<file path="src/rtl/cmp_window_stats_pkg.sv">
// Shared types and defaults for the comparator window statistics block:
// FSM state encodings, the comparator sample struct and a one-hot helper.
package cmp_window_stats_pkg;

  localparam int unsigned CMP_WIN_LEN_DEF = 8;
  localparam int unsigned CMP_CNT_W_DEF   = 4;

  typedef enum logic [1:0] {
    CMP_ST_IDLE   = 2'd0,
    CMP_ST_ACCUM  = 2'd1,
    CMP_ST_REPORT = 2'd2
  } cmp_state_e;

  typedef struct packed {
    logic gt;
    logic eq;
    logic lt;
  } cmp_sample_t;

  function automatic logic is_onehot(input cmp_sample_t s);
    return (s.gt ^ s.eq ^ s.lt) && !(s.gt && s.eq && s.lt);
  endfunction

endpackage

</file>
<file path="src/rtl/cmp_window_stats_if.sv">
// Sample-in / snapshot-out bundle of cmp_window_stats. The block itself
// connects through the slave modport; the producer/consumer side uses master.
interface cmp_window_stats_if
  import cmp_window_stats_pkg::*;
#(
  parameter int unsigned CNT_W = CMP_CNT_W_DEF
) ();

  logic             in_valid;
  logic             in_ready;
  logic             cmp_gt;
  logic             cmp_eq;
  logic             cmp_lt;
  logic             clear;
  logic             out_valid;
  logic             out_ready;
  logic [CNT_W-1:0] gt_cnt;
  logic [CNT_W-1:0] eq_cnt;
  logic [CNT_W-1:0] lt_cnt;
  logic [CNT_W-1:0] max_eq_run;
  logic             onehot_err;

  modport master (
    output in_valid, cmp_gt, cmp_eq, cmp_lt, clear, out_ready,
    input  in_ready, out_valid, gt_cnt, eq_cnt, lt_cnt, max_eq_run, onehot_err
  );

  modport slave (
    input  in_valid, cmp_gt, cmp_eq, cmp_lt, clear, out_ready,
    output in_ready, out_valid, gt_cnt, eq_cnt, lt_cnt, max_eq_run, onehot_err
  );

endinterface

</file>
<file path="src/rtl/cmp_window_stats_sat_counter.sv">
// Saturating up-counter with synchronous clear. Exposes the value it will
// hold after the next edge so callers can snapshot it on that same edge.
module sat_counter #(
  parameter int unsigned W = 4
) (
  input  logic         clk,
  input  logic         rst,
  input  logic         clr,
  input  logic         inc,
  output logic [W-1:0] nxt
);

  localparam logic [W-1:0] MAX = '1;

  logic [W-1:0] q;

  // NOTE: every variable written in always_comb gets a default first, so no path leaves it unassigned and no latch is inferred.
  always_comb begin
    nxt = q;
    if (clr) begin
      nxt = '0;
    end else if (inc && (q != MAX)) begin
      nxt = q + W'(1);
    end
  end

  // NOTE: sequential state uses non-blocking assignments so every flop samples pre-edge values.
  always_ff @(posedge clk) begin
    if (rst) begin
      q <= '0;
    end else begin
      q <= nxt;
    end
  end

endmodule

</file>
<file path="src/rtl/cmp_window_stats.sv">
// Counts comparator outcomes over WIN_LEN accepted samples and presents a
// registered snapshot. Optional eq-run tracking under CMP_STREAK_DETECT_EN.
module cmp_window_stats
  import cmp_window_stats_pkg::*;
#(
  parameter int unsigned WIN_LEN = CMP_WIN_LEN_DEF,
  parameter int unsigned CNT_W   = CMP_CNT_W_DEF
) (
  input logic              clk,
  input logic              rst,
  cmp_window_stats_if.slave bus
);

  localparam logic [CNT_W-1:0] LAST_IDX = CNT_W'(WIN_LEN - 1);

  cmp_state_e       state;
  cmp_state_e       state_nxt;
  cmp_sample_t      smp;
  logic             one_hot;
  logic             accept;
  logic             handshake;
  logic             last_smp;
  logic             cnt_clr;
  logic [CNT_W-1:0] smp_cnt;
  logic [CNT_W-1:0] gt_nxt;
  logic [CNT_W-1:0] eq_nxt;
  logic [CNT_W-1:0] lt_nxt;

  assign smp       = {bus.cmp_gt, bus.cmp_eq, bus.cmp_lt};
  assign one_hot   = is_onehot(smp);
  // clear outranks both the accept and the snapshot handshake
  assign accept    = bus.in_valid && bus.in_ready && !bus.clear;
  assign handshake = bus.out_valid && bus.out_ready && !bus.clear;
  assign last_smp  = accept && (smp_cnt == LAST_IDX);
  assign cnt_clr   = bus.clear || handshake;

  always_ff @(posedge clk) begin
    if (rst) begin
      state <= CMP_ST_IDLE;
    end else begin
      state <= state_nxt;
    end
  end

  always_comb begin
    state_nxt = state;
    if (bus.clear) begin
      state_nxt = CMP_ST_IDLE;
    end else begin
      unique case (state)
        CMP_ST_IDLE, CMP_ST_ACCUM: begin
          if (last_smp)    state_nxt = CMP_ST_REPORT;
          else if (accept) state_nxt = CMP_ST_ACCUM;
        end
        CMP_ST_REPORT: if (handshake) state_nxt = CMP_ST_IDLE;
        default:       state_nxt = CMP_ST_IDLE;
      endcase
    end
  end

  always_comb begin
    bus.in_ready  = (state != CMP_ST_REPORT);
    bus.out_valid = (state == CMP_ST_REPORT);
  end

  always_ff @(posedge clk) begin
    if (rst || cnt_clr) begin
      smp_cnt <= '0;
    end else if (accept) begin
      smp_cnt <= smp_cnt + CNT_W'(1);
    end
  end

  sat_counter #(.W(CNT_W)) u_gt_cnt (
    .clk(clk), .rst(rst), .clr(cnt_clr), .inc(accept && one_hot && smp.gt), .nxt(gt_nxt)
  );
  sat_counter #(.W(CNT_W)) u_eq_cnt (
    .clk(clk), .rst(rst), .clr(cnt_clr), .inc(accept && one_hot && smp.eq), .nxt(eq_nxt)
  );
  sat_counter #(.W(CNT_W)) u_lt_cnt (
    .clk(clk), .rst(rst), .clr(cnt_clr), .inc(accept && one_hot && smp.lt), .nxt(lt_nxt)
  );

  // Snapshot captures the post-edge counts so the final sample is included.
  always_ff @(posedge clk) begin
    if (rst) begin
      bus.gt_cnt <= '0;
      bus.eq_cnt <= '0;
      bus.lt_cnt <= '0;
    end else if (last_smp) begin
      bus.gt_cnt <= gt_nxt;
      bus.eq_cnt <= eq_nxt;
      bus.lt_cnt <= lt_nxt;
    end
  end

  always_ff @(posedge clk) begin
    if (rst) begin
      bus.onehot_err <= 1'b0;
    end else if (accept && !one_hot) begin
      bus.onehot_err <= 1'b1;
    end
  end

`ifdef CMP_STREAK_DETECT_EN
  logic             eq_only;
  logic [CNT_W-1:0] run_nxt;
  logic [CNT_W-1:0] run_max;
  logic [CNT_W-1:0] run_max_nxt;

  assign eq_only     = one_hot && smp.eq;
  assign run_max_nxt = (run_nxt > run_max) ? run_nxt : run_max;

  sat_counter #(.W(CNT_W)) u_run_cnt (
    .clk(clk), .rst(rst),
    .clr(cnt_clr || (accept && !eq_only)),
    .inc(accept && eq_only),
    .nxt(run_nxt)
  );

  always_ff @(posedge clk) begin
    if (rst || cnt_clr) begin
      run_max <= '0;
    end else begin
      run_max <= run_max_nxt;
    end
  end

  always_ff @(posedge clk) begin
    if (rst) begin
      bus.max_eq_run <= '0;
    end else if (last_smp) begin
      bus.max_eq_run <= run_max_nxt;
    end
  end
`else
  assign bus.max_eq_run = '0;
`endif

endmodule

</file>
<file path="src/flat_wrapper.sv">
// flat-port wrapper written by rule: the top's interface ports become plain ports
module cmp_window_stats_flat import cmp_window_stats_pkg::*;
#(
  parameter int unsigned WIN_LEN = CMP_WIN_LEN_DEF,
  parameter int unsigned CNT_W   = CMP_CNT_W_DEF
)
  (clk, rst, bus_in_valid, bus_cmp_gt, bus_cmp_eq, bus_cmp_lt, bus_clear, bus_out_ready, bus_in_ready, bus_out_valid, bus_gt_cnt, bus_eq_cnt, bus_lt_cnt, bus_max_eq_run, bus_onehot_err);
  cmp_window_stats_if #(.CNT_W(CNT_W)) bus_i ();
  input logic clk;
  input logic rst;
  input wire logic [$bits(bus_i.in_valid)-1:0] bus_in_valid;
  input wire logic [$bits(bus_i.cmp_gt)-1:0] bus_cmp_gt;
  input wire logic [$bits(bus_i.cmp_eq)-1:0] bus_cmp_eq;
  input wire logic [$bits(bus_i.cmp_lt)-1:0] bus_cmp_lt;
  input wire logic [$bits(bus_i.clear)-1:0] bus_clear;
  input wire logic [$bits(bus_i.out_ready)-1:0] bus_out_ready;
  output wire logic [$bits(bus_i.in_ready)-1:0] bus_in_ready;
  output wire logic [$bits(bus_i.out_valid)-1:0] bus_out_valid;
  output wire logic [$bits(bus_i.gt_cnt)-1:0] bus_gt_cnt;
  output wire logic [$bits(bus_i.eq_cnt)-1:0] bus_eq_cnt;
  output wire logic [$bits(bus_i.lt_cnt)-1:0] bus_lt_cnt;
  output wire logic [$bits(bus_i.max_eq_run)-1:0] bus_max_eq_run;
  output wire logic [$bits(bus_i.onehot_err)-1:0] bus_onehot_err;
  assign bus_i.in_valid = bus_in_valid;
  assign bus_i.cmp_gt = bus_cmp_gt;
  assign bus_i.cmp_eq = bus_cmp_eq;
  assign bus_i.cmp_lt = bus_cmp_lt;
  assign bus_i.clear = bus_clear;
  assign bus_i.out_ready = bus_out_ready;
  assign bus_in_ready = bus_i.in_ready;
  assign bus_out_valid = bus_i.out_valid;
  assign bus_gt_cnt = bus_i.gt_cnt;
  assign bus_eq_cnt = bus_i.eq_cnt;
  assign bus_lt_cnt = bus_i.lt_cnt;
  assign bus_max_eq_run = bus_i.max_eq_run;
  assign bus_onehot_err = bus_i.onehot_err;
  cmp_window_stats #(.WIN_LEN(WIN_LEN), .CNT_W(CNT_W)) u_core (.clk(clk), .rst(rst), .bus(bus_i));
endmodule
</file>
<file path="config.mk">
export PLATFORM = ihp-sg13g2
export DESIGN_NAME = cmp_window_stats_flat
export DESIGN_NICKNAME = d
export VERILOG_FILES = /design/src/rtl/cmp_window_stats_pkg.sv /design/src/rtl/cmp_window_stats_if.sv /design/src/rtl/cmp_window_stats_sat_counter.sv /design/src/rtl/cmp_window_stats.sv /design/src/flat_wrapper.sv
export SDC_FILE = /design/constraint.sdc
export NUM_CORES = 1
export LEC_CHECK = 0
export ABC_AREA = 1
export BUFFER_PORTS_ARGS = -buffer_cell sg13g2_buf_2
export CAP_MARGIN = 20
export CORE_MARGIN = 25
export CORE_UTILIZATION = 45
export CTS_BUF_LIST = sg13g2_buf_8
export CTS_CLUSTER_SIZE = 6
export DETAILED_ROUTE_END_ITERATION = 10
export GPL_TIMING_DRIVEN = 0
export PLACE_DENSITY_LB_ADDON = 0.25
export RECOVER_POWER = 50
export SETUP_SLACK_MARGIN = 0.5
export SLEW_MARGIN = 40
export SYNTH_ARGS = -nofsm -noshare
export SYNTH_HDL_FRONTEND = slang
export SYNTH_SLANG_ARGS = --single-unit
</file>
<file path="constraint.sdc">
create_clock -name clk -period 1.1 [get_ports clk]
set_input_delay 0.22 -clock clk [delete_from_list [all_inputs] [get_ports clk]]
set_output_delay 0.22 -clock clk [all_outputs]
set_load 0.03 [all_outputs]
</file>
Word-level counts from Yosys, hierarchy flattened
Index checks and enable logic that the tools add are counted.
W data, S select, Z words.
- add/sub/neg operators: 4
- equality and inequality tests: 9
- mux-type cells: 10
- bitwise operators: 2
- reduce and logical (&&, ||, !) cells: 25
- operators by type and width (cell ; number):
    $mux W4 ; 6
    $add A4 B1 Y4 const B ; 4
    $logic_and A1 B1 Y1 ; 16
    $ne A4 B4 Y1 const B ; 3
    $mux W2 ; 3
    $eq A4 B3 Y1 const B ; 1
    $ne A2 B2 Y1 const B ; 2
    $pmux W2 S2 ; 1
    $reduce_or A2 Y1 ; 2
    $logic_not A1 Y1 ; 3
    $ne A3 B1 Y1 const B ; 1
    $eq A2 B1 Y1 const B ; 1
    $eq A2 B2 Y1 const B ; 1
    $logic_not A2 Y1 ; 1
    $logic_or A1 B1 Y1 ; 2
    $reduce_and A2 Y1 ; 1
    $xor A1 B1 Y1 ; 2
- flip-flop bits (word level): 31
- input port bits: 8
- logic and storage cells: 59

Depth between registers and ports, before layout
Gate-level depths: netlist of run 1.
- depth in word-level cells: 9
- mapped depth: 9

Hierarchy
From an unflattened synthesis of run 1, not the netlist that was laid out.
- cells, all modules: 218
- area total of the unflattened synthesis: 3144.4 sq um
- by module, submodules not included (module ; times used ; cells each ; area an instance (sq um) ; sequential area each (sq um)):
    cmp_window_stats ; 1 ; 128 ; 1908.7 ; 930.8
    sat_counter ; 3 ; 30 ; 411.9 ; 196.0

Worst setup path before layout of run 1
Ideal clock, no wire load.
- kind: register to register
- start point: register u_core.state[0]
- end point: register, netlist name u_core.bus.gt_cnt[2]
- library setup time: 126 ps
- arrival time: 988 ps
- data required time: 974 ps
- setup slack: -15 ps
- stages on the path, launching flop included: 9
- path buffers: 0
- clock period less this slack: 1115 ps
- cells stage by stage: dfrbpq_1 inv_1 nand2_1 nand2_1 nor3_1 nand3_1 xnor2_1 nand2_1 a21oi_1
- cells in the longest elaborated chain, start to end: 8
- ends and longest elaborated chain (item ; RTL line ; text):
    start, declared ; cmp_window_stats.sv:16 ; cmp_state_e state;
    start signal, assigned ; cmp_window_stats.sv:41 ; state <= state_nxt;
    $ne A2 B2 Y1 (*) ; cmp_window_stats.sv:62 ; bus.in_ready = (state != CMP_ST_REPORT);
    net bus_in_ready ; flat_wrapper.sv:17 ; output wire logic [$bits(bus_i.in_ready)-1:0] bus_in_ready;
    $logic_and A1 B1 Y1 (*) (2 in series) ; cmp_window_stats.sv:32 ; assign accept = bus.in_valid && bus.in_ready && !bus.clear;
    $logic_and A1 B1 Y1 (2 in series) ; cmp_window_stats.sv:75 ; .clk(clk), .rst(rst), .clr(cnt_clr), .inc(accept && one_hot && smp.gt), .nxt(gt_nxt)
    $logic_and A1 B1 Y1 ; cmp_window_stats_sat_counter.sv:22 ; end else if (inc && (q != MAX)) begin
    $mux W4 ; cmp_window_stats_sat_counter.sv:22 ;
    $mux W4 ; cmp_window_stats_sat_counter.sv:20 ; if (clr) begin
Mark *: on every way through the listed nets, which the timed path passes. The rest lies on a longest branch.
A chain may end at the register's enable or synchronous reset.

Final worst setup path of run 1
- start point: register u_core.state[1]
- end point: register, netlist name u_core.bus.gt_cnt[0]
- cells in the longest elaborated chain, start to end: 8
- ends and longest elaborated chain (item ; RTL line):
    $ne A2 B2 Y1 ; cmp_window_stats.sv:62
    $logic_and A1 B1 Y1 (2 in series) ; cmp_window_stats.sv:32
    $logic_and A1 B1 Y1 (2 in series) ; cmp_window_stats.sv:75
    $logic_and A1 B1 Y1 ; cmp_window_stats_sat_counter.sv:22
    $mux W4 ; cmp_window_stats_sat_counter.sv:22
    $mux W4 ; cmp_window_stats_sat_counter.sv:20
Parallel ways exist; a longest one is shown, timed or not.

==> results of run 1 <==
-- area by class of cell --
cell class / instances / area share
buffer: 8 / 0.02088
timing repair buffer: 72 / 0.2192
clock inverter: 1 / 0.001253
inverter: 22 / 0.03090
multi-input combinational: 113 / 0.2656
sequential: 31 / 0.3549
tie: 35 / 0.05846
clock buffer: 9 / 0.04885
-- report_power, final --
group,internal (uW),switching [uW]
Sequential,1540,2.82
Clock,601,321
Combinational,47.2,77.1
-- worst max-delay path: cells and delay by family (launching register included) --
family	cells	cell delay (ns)
AOI/OAI and AO/OA	2	0.17
buffers and inverters	4	0.27
DFF	1	0.19
and+or+nand+nor	5	0.47
-- placed cells by master, fill, tap and decap left out, types with 4 or more instances in the layout --
cell,Yosys,routed
dfrbpq_1,31,18
buf_1,6,41
nand2_1,28,17
nand2_2,2,13
buf_2,0,15
a21oi_1,19,11
inv_1,19,19
nor2_1,12,10
tielo,1,4
buf_8,2,31
o21ai_1,9,9
nand3_1,15,15
a21oi_2,1,9
nor3_2,0,5
tiehi,1,31
dfrbpq_2,0,13
nor2_2,3,5
-- state kept, by name (all words and copies together), names as in the netlist --
| name | count |
|---|---|
| u_core.bus.eq_cnt | 4 |
| u_core.u_gt_cnt.q | 4 |
| u_core.u_lt_cnt.q | 4 |
| u_core.state | 2 |
| u_core.smp_cnt | 4 |
| u_core.bus.gt_cnt | 4 |
| u_core.bus.onehot_err | 1 |
| u_core.u_eq_cnt.q | 4 |
| u_core.bus.lt_cnt | 4 |
-- metal layers --
layer   share of wire  GRT usage  vias up
Metal4          0.047          0        0
Metal5              0          0        -
Metal2           0.58     0.1474      643
Metal3           0.38    0.07640       51
Metal1              -          -      791
-- stage by stage --
stage	hold slack (ns)	utilization
final	0.2798	0.7392
after CTS	0.2863	0.6978
after global routing	0.2778	0.7392
after global placement	0.2807	0.5485
after detailed placement	0.2885	0.5534
after floorplan	0.2688	-
-- final timing paths --
| path | to | from | slack [ns] |
|---|---|---|---|
| worst max-delay path | u_core.bus.gt_cnt[0] | u_core.state[1] | -0.12 |
| worst min-delay path | u_core.bus.gt_cnt[2] | rst | 0.28 |
| worst max register to register | u_core.bus.gt_cnt[0] | u_core.state[1] | -0.12 |
| worst min register to register | u_core.smp_cnt[3] | u_core.smp_cnt[3] | 0.30 |
-- timing repair --
action / CTS / global route
cloned: 0 / 0
resized for setup: 63 / 32
setup buffers: 32 / 14
hold buffers: 0 / 0
endpoints found under the setup margin: 46 / 46
endpoints found under the hold margin: 0 / 0
pin swaps: 14 / 28
-- logic make-up after synthesis --
family	Yosys count	synth area share
AND/OR/NAND/NOR	78	0.2378
AO/OA/AOI/OAI	32	0.1113
flip-flops	31	0.5514
buffers and inverters	30	0.07839
XOR/XNOR	3	0.01581
other	2	0.005270
==> reports/results.ini, run 1 <==
[routing]
vias = 1485
detail-route-antenna-nets = 0
drtPass1Iterations = 4
metal2_length_um = 3749
dr_wl_metal4_um = 306
wl_metal3_um = 2458
first_iter_violations = 91
wl_per_cell_um = 22.38
viasPerCell = 5.103
drc = 0
wirelength_um = 6514

[sta]
fmax_mhz = 817.7
rsz0062_at_grt = true
maxSlewViolCount = 0
max_slew_margin = 0.9136
worst_pin_slew_ns = 0.2166
final.setup.tns_ns = -0.6673
drv_fanout = 0
hold_viol_final = 0
fin_worst_skew_ns = 0.002867
min_period_over_period = 1.112
setup_viol = 16
final.setup.worst_slack_ns = -0.1230
period_minus_slack_ns = 1.223

[floorplan]
tap_cells = 0
dieArea_mm2 = 0.01644
start_util = 0.4685
ioPinCount = 27
core_mm2 = 0.005879
row_count = 20
die_x_um = 128.2
die_h_um = 128.2

[setup_path]
worst_path_max_delay_cell = dfrbpq_2
worstPathMaxFanout = 4
startpoint_type = flip-flop
arrival_ns = 1.26
critPathKind = reg -> reg
cp_slowest_stage_delay_ns = 0.19
crit_path_end_kind = flip-flop
worstPathCellList = inv_4 -> nor2_2 -> nor2_2 -> and3_2 -> nand2_2 -> nor2_2 -> buf_1 -> buf_1 -> buf_1 -> o21ai_1 -> a21oi_2
required_ns = 1.14
ff2ff_path_depth = 11

[clocking]
clk_latency_ns = 0.17
tritoncts = done
cts_max_level = 3
clk_pin_slew_ns = 0.02
clock_sinks = 31
clock_path_buffers = 2
root_buffer = buf_8
cts_buffers = 9

[place]
place_ws_ns = -0.4781
portBuffers = 22
place.gp.congestion = 0.4885
place_hpwl_um = 3864
place_inst = 235
placed_area_mm2 = 0.003253

[finish]
instances_no_fill = 291
area_growth_syn_to_layout_pct = 57.77
seqCellArea_mm2 = 0.001542
antenna_cells = 0
multi_input_comb_area_mm2 = 0.001154
layout.nets = 300
fin_area_mm2 = 0.004345
drive_above_1_share = 0.3436
num-fill-cells = 256

[min_path]
hold_path_class = in -> reg
hold_path_depth = 3

[grt]
grt_pass1_vias = 1466
antenna_found_initial = 0
track_usage = 0.05383
gr-total-overflow = 0
grt_max_degree = 9
grt_pass1_wl_um = 9172

[logic_synthesis]
synthFlopType = dfrbpq_1
synthCells = 176
ys_seq_elements = 31
synth.distinct_cells = 24
seq_area_frac_synth = 0.5514
avgSynthCellArea_um2 = 15.65
synthMostInstantiatedCell = dfrbpq_1
ys_top_cells_by_area = dfrbpq_1 (55%), nand2_1 (7.4%), a21oi_1 (6.3%)
yosys-top-cells-count = dfrbpq_1 (31), nand2_1 (28), a21oi_1 (19), inv_1 (19), nand3_1 (15)
yosys_warnings = 1
synth_top_area_share = 0.5514
synth_area_mm2 = 0.002754
yosysTopAreaCell = dfrbpq_1

[pwr]
p_total_uw = 2587
max-vdd-ir-drop_uv = 8027
p_per_area_mw_per_mm2 = 595.2
p_leak_uw = 0.1347

[flow_run]
cap_violations = 0

[run_status]
status = finished with violations
violations = setup timing

Power figures use the tool's default switching activity.
==> inputs of run 2 (changes only) <==
- CTS_CLUSTER_DIAMETER: unset -> 30
- MAX_ROUTING_LAYER: unset -> Metal4
==> run 2 against run 1 <==
  * The flow still finishes with violations (setup timing)
  * Core utilization did not move
  * Global-route usage increased by 2.1 points
  * Worst setup slack got worse by 0.0059 ns
  * Hold slack improved by 0.00076 ns
  * Die area unchanged
  * Critical path type unchanged
  * Largest cell class unchanged
==> reports/results.ini, run 2 (synthesized netlist as in run 1, its figures left out) <==
[clocking]
clk_latency_ns = 0.17  ; about the same
cts_buffers = 9  ; unchanged
clock_sinks = 31  ; unchanged
clock_path_buffers = 2  ; unchanged
cts_max_level = 3  ; unchanged
tritoncts = done
clk_pin_slew_ns = 0.02  ; about the same
postCtsHoldBufs = 0  ; unchanged
root_buffer = buf_8

[floorplan]
ioPinCount = 27  ; unchanged
tap_cells = 0  ; unchanged
die_x_um = 128.2  ; unchanged
dieArea_mm2 = 0.01644  ; unchanged
start_util = 0.4685  ; unchanged
core_mm2 = 0.005879  ; unchanged
die_h_um = 128.2  ; unchanged
row_count = 20  ; unchanged

[routing]
drc = 0  ; unchanged
vias = 1499  ; +0.94%
viasPerCell = 5.151  ; +0.94%
wirelength_um = 6508  ; about the same
drtPass1Iterations = 4  ; unchanged
wl_metal3_um = 2464  ; +0.24%
metal2_length_um = 3740  ; -0.24%
wl_per_cell_um = 22.36  ; about the same
first_iter_violations = 104  ; +14%
dr_wl_metal4_um = 303  ; -0.98%
detail-route-antenna-nets = 0  ; unchanged

[grt]
grt_pass1_vias = 1479  ; +0.89%
antenna_found_initial = 0  ; unchanged
grt_max_degree = 9  ; unchanged
gr-total-overflow = 0  ; unchanged
track_usage = 0.07477  ; +0.02094
grt_pass1_wl_um = 9194  ; +0.24%

[sta]
maxSlewViolCount = 0  ; unchanged
period_minus_slack_ns = 1.229  ; +0.005915 ns
setup_viol = 17  ; +1
rsz0062_at_grt = true
fin_worst_skew_ns = 0.002476  ; -0.0003919 ns
drv_fanout = 0  ; unchanged
worst_pin_slew_ns = 0.2312  ; +0.01455 ns
min_period_over_period = 1.117  ; +0.005377
max_slew_margin = 0.9078  ; -0.005802
hold_viol_final = 0  ; unchanged
final.setup.worst_slack_ns = -0.1289  ; -0.005915 ns
fmax_mhz = 813.7  ; -0.48%

[min_path]
holdPathEnd = u_core.bus.gt_cnt[2]
hp-start = rst
hold_path_class = in -> reg
hold_path_depth = 3  ; unchanged

[setup_path]
arrival_ns = 1.27  ; about the same
worstPathMaxFanout = 4  ; unchanged
ff2ff_path_depth = 11  ; unchanged
required_ns = 1.14  ; about the same
rrSetupSlack_ns = -0.13  ; about the same
r2r-end = u_core.bus.gt_cnt[0]
critPathKind = reg -> reg
reg2reg_from = u_core.state[1]
crit_path_end_kind = flip-flop
startpoint_type = flip-flop

[pwr]
p_int_uw = 2186  ; unchanged
p_leak_uw = 0.1347  ; unchanged
sw_frac_of_total = 0.1549  ; about the same
max-vdd-ir-drop_uv = 8030  ; about the same
clockPowerShare = 0.356  ; about the same
combPwrFrac = 0.048  ; about the same
p_seq_frac = 0.595  ; about the same
p_per_area_mw_per_mm2 = 595.2  ; about the same
p_sw_uw = 400.7  ; about the same

[finish]
layout_common_cells = buf_1 (41), buf_8 (31), tiehi (31), inv_1 (19), dfrbpq_1 (18)
area_growth_syn_to_layout_pct = 57.77  ; unchanged
antenna_cells = 0  ; unchanged
num-fill-cells = 256  ; unchanged
instances_no_fill = 291  ; unchanged
fin_util = 0.7392  ; unchanged
layout.nets = 300  ; unchanged
layout_commonest_cell = buf_1
drive_above_1_share = 0.3436  ; unchanged

[run_status]
violations = setup timing
status = finished with violations

[place]
portBuffers = 22  ; unchanged
place_ws_ns = -0.4781  ; unchanged
place.gp.congestion = 0.5800  ; +19%
place_inst = 235  ; unchanged
place_hpwl_um = 3864  ; unchanged

[flow_run]
cap_violations = 0  ; unchanged

run 2: area by class of cell:
cell class                      instances  area, um^2  share of cell area
Buffer                                  8       90.72             0.02088
Clock buffer                            9       212.3             0.04885
Clock inverter                          1       5.443            0.001253
Inverter                               22       134.3             0.03090
Multi-Input combinational cell        113        1154              0.2656
Sequential cell                        31        1542              0.3549
Tie cell                               35       254.0             0.05846
Timing Repair Buffer                   72       952.6              0.2192
run 2: timing repair:
item                                    CTS  global route
gates resized for setup                  63            32
setup buffers                            32            14
pin swaps                                14            28
endpoints found under the setup margin   46            46
run 2: worst max-delay path by stage:
stage / from / endpoint / slack (ns)
6_report: u_core.state[1] / u_core.bus.gt_cnt[0] / -0.13
5_1_grt: u_core.state[1] / u_core.bus.gt_cnt[0] / -0.20
4_1_cts: u_core.state[1] / u_core.bus.lt_cnt[1] / -0.06
3_5_place_dp: bus_clear / u_core.state[1] / -0.48
3_3_place_gp: bus_clear / u_core.bus.lt_cnt[1] / -0.20
2_1_floorplan: u_core.state[1] / u_core.bus.eq_cnt[0] / 0.003
run 2: worst max-delay path, cell delays in order (launching register included):
cell and delay, ns:
dfrbpq_2 0.19, inv_4 0.03, nor2_2 0.04, nor2_2 0.08
and3_2 0.16, nand2_2 0.06, nor2_2 0.13, buf_1 0.10
buf_1 0.06, buf_1 0.08, o21ai_1 0.10, a21oi_2 0.07
run 2: power by group through the flow:
stage	clock network, uW	registers, uW	logic (uW)
after floorplan	0	1550	53.7
after global placement	0	1550	80.3
after detailed placement	0	1550	83.4
after CTS	939	1540	107
after global routing	989	1540	136
final	921	1540	125
run 2: per-layer routing:
| layer | up-vias | global-route usage | share of wire |
|---|---|---|---|
| Metal3 | 63 | 0.07640 | 0.38 |
| Metal1 | 792 | - | - |
| Metal4 | 0 | 0 | 0.047 |
| Metal5 | - | - | 0 |
| Metal2 | 644 | 0.1474 | 0.57 |
run 2: through the flow:
stage / area [um^2] / hold slack (ns) / power, uW / TNS [ns]
2_1_floorplan: 3025 / 0.2688 / 1605 / 0
3_3_place_gp: 3224 / 0.2807 / 1630 / -2.791
3_5_place_dp: 3253 / 0.2885 / 1633 / -5.628
4_1_cts: 4102 / 0.2863 / 2586 / -0.5433
5_1_grt: 4345 / 0.2778 / 2665 / -2.256
6_report: 4345 / 0.2805 / 2587 / -0.7324
==> inputs of run 3 (changes only) <==
==> constraint.sdc (replaced) <==
create_clock -name clk -period 1.1 [get_ports clk]
set_input_delay 0.22 -clock clk [delete_from_list [all_inputs] [get_ports clk]]
set_output_delay 0.22 -clock clk [all_outputs]
set_load 0.01 [all_outputs]
==> run 3 against run 2 <==
  * The flow still finishes with violations (setup timing)
  * Die area stayed put
  * Wire length increased by 12%
  * Via count grew 8.0%
  * Hold slack better by 0.022 ns
  * Highest routed layer unchanged
==> reports/results.ini, run 3 (synthesized netlist as in run 1, its figures left out) <==
[sta]
max_slew_margin = 0.8946  ; -0.01319
final.setup.tns_ns = -3.134  ; -2.402 ns
maxSlewViolCount = 0  ; unchanged
min_period_over_period = 1.159  ; +0.04156
hold_ws_ns = 0.3029  ; +0.02236 ns
drv_fanout = 0  ; unchanged
fin_worst_skew_ns = 0.002824  ; +0.0003485 ns
setup_viol = 31  ; +14
period_minus_slack_ns = 1.275  ; +0.04571 ns
hold_viol_final = 0  ; unchanged
worst_pin_slew_ns = 0.2642  ; +0.03306 ns
final.setup.worst_slack_ns = -0.1746  ; -0.04571 ns
fmax_mhz = 784.6  ; -3.6%
rsz0062_at_grt = true

[pwr]
p_leak_uw = 0.1258  ; -6.6%
p_seq_frac = 0.594  ; about the same
max-vdd-ir-drop_uv = 10460  ; +30%
combPwrFrac = 0.049  ; about the same
p_per_area_mw_per_mm2 = 579.6  ; -2.6%
p_sw_uw = 401.9  ; +0.30%
p_total_uw = 2588  ; about the same
sw_frac_of_total = 0.1553  ; +0.0003746
clockPowerShare = 0.356  ; about the same
p_int_uw = 2186  ; about the same

[finish]
layout_common_cells = buf_1 (61), tiehi (31), buf_2 (28), dfrbpq_1 (28), buf_8 (23)
layout.nets = 325  ; +8.3%
fin_util = 0.7596  ; +0.02037
seqCellArea_mm2 = 0.001524  ; -1.2%
num-fill-cells = 252  ; -1.6%
drive_above_1_share = 0.3196  ; -0.02402
antenna_cells = 0  ; unchanged
layout_commonest_cell = buf_1
area_growth_syn_to_layout_pct = 62.12
multi_input_comb_area_mm2 = 0.001161  ; +0.63%
fin_area_mm2 = 0.004465  ; +2.8%

[setup_path]
crit_path_frequent_cell = nor2_2
crit_path_end_kind = flip-flop
reg2reg_from = u_core.state[1]
arrival_ns = 1.30  ; +0.03 ns
r2r-end = u_core.bus.eq_cnt[0]
required_ns = 1.13  ; about the same
worst_path_max_delay_cell = dfrbpq_2
critPathKind = reg -> reg
worstPathCellList = inv_4 -> buf_2 -> nor2_2 -> nor2_2 -> and3_2 -> nand2_2 -> nor2_2 -> buf_8 -> buf_16 -> o21ai_1 -> a21oi_1
ff2ff_path_depth = 11  ; unchanged
rrSetupSlack_ns = -0.17  ; -0.05 ns
cp_slowest_stage_delay_ns = 0.19  ; about the same
worstPathMaxFanout = 8  ; +4
startpoint_type = flip-flop

[floorplan]
core_mm2 = 0.005879  ; unchanged
die_x_um = 128.2  ; unchanged
tap_cells = 0  ; unchanged
dieArea_mm2 = 0.01644  ; unchanged
start_util = 0.4685  ; unchanged
ioPinCount = 27  ; unchanged
die_h_um = 128.2  ; unchanged
row_count = 20  ; unchanged

[clocking]
postCtsHoldBufs = 0  ; unchanged
clk_pin_slew_ns = 0.03  ; about the same
cts_buffers = 9  ; unchanged
cts_max_level = 3  ; unchanged
clock_path_buffers = 2  ; unchanged
root_buffer = buf_8
tritoncts = done
clock_sinks = 31  ; unchanged
clk_latency_ns = 0.17  ; about the same

[min_path]
holdPathEnd = u_core.state[1]
hold_path_depth = 3  ; unchanged
hold_path_class = in -> reg
hp-start = bus_out_ready

[routing]
drtPass1Iterations = 4  ; unchanged
wl_per_cell_um = 22.99  ; +2.8%
viasPerCell = 5.123  ; -0.54%
vias = 1619  ; +8.0%
drc = 0  ; unchanged
detail-route-antenna-nets = 0  ; unchanged
wirelength_um = 7266  ; +12%
first_iter_violations = 135  ; +30%

[run_status]
status = finished with violations
violations = setup timing

[flow_run]
cap_violations = 0  ; unchanged

[place]
place_hpwl_um = 4012  ; +3.8%
portBuffers = 22  ; unchanged
place.gp.congestion = 0.6147  ; +6.0%
placed_area_mm2 = 0.003293  ; +1.2%

[grt]
grt_pass1_vias = 1602  ; +8.3%
grt_pass1_wl_um = 10420  ; +13%
track_usage = 0.08282  ; +0.008045
grt_max_degree = 9  ; unchanged
antenna_found_initial = 0  ; unchanged
gr-total-overflow = 0  ; unchanged

==> run 3: cell types whose count changed in the layout (fill, tap and decap cells not counted), sizes merged <==
cell,change
buf,+25
==> run 3: metrics by stage <==
step | setup slack, ns | cells
2_1_floorplan | 0.01969 | 209
3_3_place_gp | -0.2253 | 231
3_5_place_dp | -0.4611 | 235
4_1_cts | -0.01900 | 296
5_1_grt | -0.2854 | 316
6_report | -0.1746 | 316
==> run 3: routing by layer <==
layer,routed length (um),track usage
Metal5,0,-
Metal4,443,0.002606
Metal3,2840,0.08170
Metal2,3982,0.1645
==> run 3: worst max path at each step <==
stage / slack [ns] / depth (start not counted) / from / end
after floorplan: 0.02 / 9 / u_core.state[1] / u_core.bus.eq_cnt[1]
after global placement: -0.23 / 10 / bus_clear / u_core.bus.lt_cnt[0]
after detailed placement: -0.46 / 11 / bus_clear / u_core.bus.eq_cnt[1]
after CTS: -0.02 / 10 / u_core.state[1] / u_core.bus.gt_cnt[0]
after global routing: -0.29 / 11 / u_core.state[1] / u_core.u_lt_cnt.q[1]
final: -0.17 / 11 / u_core.state[1] / u_core.bus.eq_cnt[0]
==> run 3: worst max-delay path, delay by kind of cell, from the launching register on <==
kind                   cells  cell delay [ns]
buffers and inverters      4             0.30
AND/OR/NAND/NOR            5             0.49
flip-flops                 1             0.19
AO/OA/AOI/OAI              2             0.16
==> run 3: area by class of cell <==
class / instances / area share
timing repair buffer: 97 / 0.2300
sequential: 31 / 0.3413
buffer: 8 / 0.02032
tie: 35 / 0.05689
clock buffer: 9 / 0.04754
inverter: 22 / 0.04267
clock inverter: 1 / 0.001219
multi-input combinational: 113 / 0.2601
==> run 3: power by group through the flow <==
stage                     Sequential (uW)  Clock, uW  Combinational, uW
after global routing                 1540        987                141
after floorplan                      1550          0               50.5
final                                1540        922                128
after global placement               1550          0               80.8
after CTS                            1540        930                112
after detailed placement             1550          0               82.9
==> run 3: repair_timing <==
action | CTS | global route
gates resized for setup | 54 | 22
endpoints found under the hold margin | 0 | 0
setup endpoints to repair | 46 | 46
pin swaps | 38 | 23
setup buffers | 51 | 20
